$ cat src/rtl/if_fetch_unit.sv
// Instruction-fetch stage of the 32-bit MIPS pipeline.
// Owns the PC and keeps at most one instruction-memory request in flight
// (req/gnt/rvalid). It feeds the IF/ID register with fetched words or NOP
// bubbles. Stalled words are parked in hold_buf. After a redirect, a fetch
// that is still in flight is drained in DROP and its word is thrown away.
module if_fetch_unit #(
   parameter logic [31:0] RESET_PC = 32'h0040_0000
) (
   input  logic        clk,
   input  logic        reset_n_in,
   input  logic        stall_in,
   input  logic        redirect_in,
   input  logic [31:0] redirect_pc_in,
   output logic        imem_req_out,
   output logic [31:0] imem_addr_out,
   input  logic        imem_gnt_in,
   input  logic        imem_rvalid_in,
   input  logic [31:0] imem_rdata_in,
   output logic [31:0] ifid_ins_out,
   output logic [31:0] ifid_pc_out,
   output logic        ifid_write_out,
   output logic        ifid_flush_out
);

   typedef enum logic [2:0] {
      IDLE = 3'd0,
      REQ  = 3'd1,
      WAIT = 3'd2,
      HOLD = 3'd3,
      DROP = 3'd4
   } state_t;

   state_t      state;
   state_t      state_next;
   logic [31:0] pc;
   logic [31:0] hold_buf;
   logic [31:0] pc_plus4;
   logic        deliver;   // a word enters IF/ID this cycle, so the PC advances
   logic        capture;   // the returning word arrives during a stall and is parked

   // Wraps modulo 2^32, so 32'hFFFF_FFFC + 4 gives 0.
   assign pc_plus4      = pc + 32'd4;
   assign imem_addr_out = {pc[31:2], 2'b00};

   // State register.
   always_ff @(posedge clk or negedge reset_n_in) begin
      if (!reset_n_in) begin
         state <= IDLE;
      end else begin
         state <= state_next;
      end
   end

   // Next-state logic. A redirect takes priority over everything else. It
   // drains a fetch that is still in flight before a new request goes out.
   always_comb begin
      state_next = state;
      if (redirect_in) begin
         if ((state == WAIT || state == DROP) && !imem_rvalid_in) begin
            state_next = DROP;
         end else begin
            state_next = REQ;
         end
      end else begin
         case (state)
            IDLE: state_next = REQ;
            REQ:  if (imem_gnt_in) state_next = WAIT;
            WAIT: if (imem_rvalid_in) state_next = stall_in ? HOLD : REQ;
            HOLD: if (!stall_in) state_next = REQ;
            DROP: if (imem_rvalid_in) state_next = REQ;
            default: state_next = IDLE;
         endcase
      end
   end

   // Output logic. Bubbles write a NOP unless the hazard unit is stalling.
   // While reset is held, all outputs are forced to their quiet values.
   always_comb begin
      imem_req_out   = 1'b0;
      ifid_write_out = 1'b0;
      ifid_flush_out = 1'b0;
      ifid_ins_out   = 32'h0;
      ifid_pc_out    = pc_plus4;
      deliver        = 1'b0;
      capture        = 1'b0;
      if (reset_n_in) begin
         ifid_flush_out = redirect_in;
         imem_req_out   = (state == REQ) && !redirect_in;
         if (!redirect_in) begin
            case (state)
               IDLE: ifid_write_out = 1'b0;
               REQ, DROP: ifid_write_out = !stall_in;
               WAIT: begin
                  if (imem_rvalid_in) begin
                     if (!stall_in) begin
                        ifid_write_out = 1'b1;
                        ifid_ins_out   = imem_rdata_in;
                        deliver        = 1'b1;
                     end else begin
                        capture = 1'b1;
                     end
                  end else begin
                     ifid_write_out = !stall_in;
                  end
               end
               HOLD: begin
                  ifid_ins_out = hold_buf;
                  if (!stall_in) begin
                     ifid_write_out = 1'b1;
                     deliver        = 1'b1;
                  end
               end
               default: ifid_write_out = 1'b0;
            endcase
         end
      end
   end

   // PC and hold buffer. A redirect loads the word-aligned target and drops
   // any parked word.
   always_ff @(posedge clk or negedge reset_n_in) begin
      if (!reset_n_in) begin
         pc       <= RESET_PC;
         hold_buf <= 32'h0;
      end else if (redirect_in) begin
         pc       <= redirect_pc_in & ~32'd3;
         hold_buf <= 32'h0;
      end else begin
         if (deliver) pc <= pc_plus4;
         if (capture) hold_buf <= imem_rdata_in;
      end
   end

endmodule

$ cat config.mk
export PLATFORM = ihp-sg13g2
export DESIGN_NAME = if_fetch_unit
export DESIGN_NICKNAME = d
export VERILOG_FILES = /design/src/rtl/if_fetch_unit.sv
export SDC_FILE = /design/constraint.sdc
export NUM_CORES = 1
export LEC_CHECK = 0
export BUFFER_PORTS_ARGS = -buffer_cell sg13g2_buf_4
export CORE_MARGIN = 18
export CORE_UTILIZATION = 30
export DETAILED_ROUTE_END_ITERATION = 10
export PLACE_DENSITY = 0.59
export RECOVER_POWER = 25
export SYNTH_ARGS = -nofsm -noshare
export SYNTH_HDL_FRONTEND = slang
export SYNTH_SLANG_ARGS = --single-unit
$ cat constraint.sdc
create_clock -name clk -period 1.4 [get_ports clk]
set_input_delay 0 -clock clk [delete_from_list [all_inputs] [get_ports clk]]
set_output_delay 0 -clock clk [all_outputs]
set_load 0.02 [all_outputs]
# ---- Word-level counts from Yosys, hierarchy flattened
# Cells that the tools add are included.
dict set report op_classes {
  addsub 1
  eq_ne 8
  muxes 33
  reduce_logical 11
}
# op count
set ops {}
lappend ops {{$mux 32} 8}
lappend ops {{$pmux 32 s2} 1}
lappend ops {{$add 32x3->32 const B} 1}
lappend ops {{$mux 3} 6}
lappend ops {{$pmux 3 s5} 1}
lappend ops {{$mux 1} 14}
lappend ops {{$ne 3x3->1 const B} 4}
lappend ops {{$eq 3x2->1 const B} 2}
lappend ops {{$reduce_and 4->1} 1}
lappend ops {{$reduce_bool 2->1} 2}
lappend ops {{$eq 3x1->1 const B} 1}
lappend ops {{$eq 3x3->1 const B} 1}
lappend ops {{$logic_not 1->1} 3}
lappend ops {{$logic_not 3->1} 1}
lappend ops {{$pmux 1 s3} 1}
lappend ops {{$logic_and 1x1->1} 2}
lappend ops {{$mux 2} 1}
lappend ops {{$pmux 1 s2} 1}
lappend ops {{$reduce_or 2->1} 1}
lappend ops {{$logic_or 1x1->1} 1}
dict set report word_totals {
  regBits 67
  output_inout_bits 99
}

# ---- Longest topological paths before layout
dict set report logic_depth {
  word_depth 7
  mapped_depth 9
  depth_no_buf 5
}

# ---- Least setup slack after synthesis
# Ideal clock, no wire load.
dict set report synth_path {
  kind {register to register}
  from {register pc[3]}
  to {register pc[29]}
  setup_ps 126
  arrival_ps 1256
  t_required_ps 1274
  setup_slack_ps 17
  stages_incl_launch_ff 10
  n_path_buf 4
  cell_sequence {dfrbpq_1 buf_8 nand4_1 buf_4 or4_1 buf_4 buf_8 nor4_2 xnor2_1 o21ai_1}
}
dict set report synth_between {
  elab_chain_len 3
}
# element line_no
set synth_rtl {}
lappend synth_rtl {{start: declaration} 35} ;# logic [31:0] pc;
lappend synth_rtl {{start signal: assignment} 126} ;# pc <= redirect_pc_in & ~32'd3;
lappend synth_rtl {{start signal: assignment} 129} ;# if (deliver) pc <= pc_plus4;
lappend synth_rtl {{$add 32x3->32} 42} ;# assign pc_plus4 = pc + 32'd4;
lappend synth_rtl {{$mux 32} 129}
lappend synth_rtl {{$mux 32} 125} ;# end else if (redirect_in) begin
# No other way between the ends. The select of a mux whose other input is x is not followed.
# A chain may end at the register's enable or synchronous reset.

# ---- Worst setup path in the final report
dict set report layout_path {
  from {register pc[3]}
  to {output port ifid_pc_out[25]}
}
dict set report layout_between {
  elab_chain_len 1
}
# element line_no
set layout_rtl {}
lappend layout_rtl {{$add 32x3->32} 42}
lappend layout_rtl {{end: declaration} 20} ;# output logic [31:0] ifid_pc_out,
# No other way between the ends.

==> impl_metrics.csv <==
group,metric,value,unit
global_routing,grt_busiest_layer,"Metal2",
floorplan,taps,0,
final_layout,nets,925,
clock_tree,htreeDepth,4,
yosys,synthDominantCellAreaShare,41.3,%
sta,fin_hold_ws,0.0487,ns
final_layout,final_common_cell,"buf_4",
sta,drv_slew,0,
clock_tree,clk_latency,0.30,ns
power,seq_power_share,41.8,%
yosys,synth_cell_types,33,
floorplan,core_area,25400,sq um
sta,max_slew_margin,87.9,%
sta,rsz0062_at_grt,"true",
placement,numPortBuffers,162,
detailed_routing,drc,0,
final_layout,area_growth_syn_to_layout,66.3,%
placement,dp_hpwl,17300,um
global_routing,antenna_found_initial,0,
setup_path,cp_num_buf_inv,4,
global_routing,gr-usage-metal4,0,%
hold_path,hp-class,"in -> reg",
placement,dp_slack,0.0204,ns
power,p_sw,0.00146,W
yosys,synthCells,525,
clock_tree,clock-root-buffer,"buf_8",
run_status,violations,"max-fanout violations, negative setup slack",
sta,max_clock_freq,639,MHz
floorplan,fp-row-count,42,
clock_tree,cts_buffer_depth,2,
run,maxCapViolations,0,
global_routing,first_global_vias,5061,
setup_path,start_kind,"flop",
yosys,ys_warn_count,1,
sta,timing.final.ws_setup,-0.164,ns
sta,fin_skew,0.0125,ns
final_layout,drive_gt1_share,29.8,%
detailed_routing,post_drt_wl_per_cell,25.4,um
yosys,syn_area,7710,sq um
setup_path,end_kind,"primary output",
final_layout,n_antenna_cell,0,
power,leakagePower,898,nW
final_layout,mostFrequentLayoutCells,"buf_4, nand2_1, buf_1",
clock_tree,cts.clk_slew.worst_paths,0.03,ns
yosys,yosysSeqAreaShare,41.3,%
yosys,synth-seq-cells,65,
global_routing,use_metal3,12.3,%
setup_path,path_common_cell,"buf_4",
sta,drv_fanout,1,
global_routing,grtUsageTotal,7.57,%
setup_path,crit_fanout,5,
sta,final.min_clock_period,1.56,ns
clock_tree,cts_sinks,65,
detailed_routing,detailedRoute.firstPassIterationCount,4,
power,powerDensity,512,nW/um^2
yosys,synth_area_leader_cell,"dfrbpq_1",
floorplan,fp.dieW,196,um
power,p_int,0.00510,W
power,switching_share,22.3,%
detailed_routing,first_iter_violations,157,
setup_path,cp_slowest_stage_delay,0.24,ns
global_routing,grt_pass1_wl,34000,um
detailed_routing,vias,4642,
global_routing,grt_remaining_overflow,0,
power,power.share.combinational,20.7,%
detailed_routing,wl,22100,um
sta,tightest_slew,0.304,ns
detailed_routing,drt.antenna.violating_nets,0,
setup_path,path_class,"reg -> out",
sta,hold_viol,0,
final_layout,finalNonFillerCells,868,
setup_path,worstPathArrival,1.56,ns
floorplan,die_area,38600,sq um
setup_path,cp_top_family,"simple AND/OR/NAND/NOR gates",
power,clkPwrFrac,37.5,%
detailed_routing,vias_per_cell,5.35,
setup_path,crit_slowest_cell,"or4_1",
sta,timing.final.crit_share,112,%
placement,dp_cells,737,
yosys,syn_area_per_cell,14.7,sq um
clock_tree,cts_buffers,17,
floorplan,pin_count,169,
power,power,0.00656,W
yosys,netlist_top_cells_area,"dfrbpq_1, nand2_1, xnor2_1, a22oi_1, nor2_1",
setup_path,critPathRequiredTime,1.40,ns
clock_tree,cts_tree,"built",
run_status,status,"complete, but fails checks",
global_routing,grt_max_degree,17,
setup_path,cp_cell_sequence,"nand4_1 -> or4_1 -> buf_4 -> buf_8 -> nor4_2 -> buf_1 -> xor2_1 -> buf_4",
global_routing,metal2_usage,18.7,%
floorplan,die_h,196,um
power,vdd_ir_drop_max,7.64,mV
sta,setup_viol,13,
floorplan,start_util,30.4,%
final_layout,utilization,50.5,%
yosys,synth-main-ff-cell,"dfrbpq_1",
placement,gp_congestion,0.572,
-- worst min-delay path, cell delays in order --
cell and delay [ns]:
buf_4 0.07, inv_1 0.07, nor3_2 0.07, nand2_1 0.04, a21oi_1 0.05
-- path summary, 6_finish.rpt --
kind,from,endpoint,slack (ns),cells after the start
setup / recovery,pc[3],ifid_pc_out[25],-0.16,8
hold / removal,stall_in,hold_buf[24],0.05,5
setup reg to reg,pc[14],pc[24],0.03,9
hold reg to reg,hold_buf[5],hold_buf[5],0.30,2
max in group asynchronous,reset_n_in,hold_buf[12],0.60,5
min in group asynchronous,reset_n_in,state[0],0.12,2
-- layout make-up --
type	count	area [sq um]
timing repair buffer	360	4630
inverter	11	59.9
tie	4	29.0
clock inverter	15	81.6
clock buffer	17	749
fill	1454	12600
multi-input combinational	396	4080
sequential	65	3200
-- per-stage QoR --
step / instance area, sq um / TNS (ns)
floorplan: 7730 / 0
finish: 12800 / -1.17
detailed placement: 10400 / 0
global placement: 10400 / 0
CTS: 12500 / -1.20
global route: 12800 / -3.94
-- state kept, by name (all words and copies together), names as in the netlist --
name and flops:
pc 30, hold_buf 32, state 3
-- power by group through the flow --
stage,clock (W),combinational [W],sequential (W)
5_1_grt,0.00258,0.00146,0.00275
6_report,0.00246,0.00136,0.00274
2_1_floorplan,0,0.000562,0.00278
3_5_place_dp,0,0.00110,0.00276
4_1_cts,0.00250,0.00130,0.00274
3_3_place_gp,0,0.00109,0.00276
-- Yosys cell counts (10+ instances only) --
master	n
o21ai_1	30
nor2_1	45
a22oi_1	32
nand2_1	113
inv_1	11
nand3_1	13
buf_1	36
xnor2_1	43
nand4_1	11
nor4_1	10
a21oi_1	35
dfrbpq_1	65
xor2_1	17
-- logic make-up after synthesis --
family	after synthesis	share of synthesized area, %
AND/OR/NAND/NOR	234	26.6
AO/OA/AOI/OAI	98	12.3
flip-flops	65	41.3
buffers and inverters	63	7.48
XOR/XNOR	60	11.3
multiplexers	4	0.941
other	1	0.0941
-- metal layers --
layer	part of all wire, %	wire length, um	vias up
Metal5	0	0	-
Metal4	1.1	233	0
Metal3	46	10200	36
Metal2	53	11600	2112
Metal1	-	-	2494
-- what timing repair did --
| item | 4_1_cts | 5_1_grt |
|---|---|---|
| setup buffers | 16 | 26 |
| setup endpoints to repair | 54 | 64 |
| hold buffers | 66 | 0 |
| pin swaps | 18 | 23 |
| hold endpoints to repair | 65 | 0 |
| gates resized for setup | 33 | 36 |
Power figures use the tool's default switching activity.
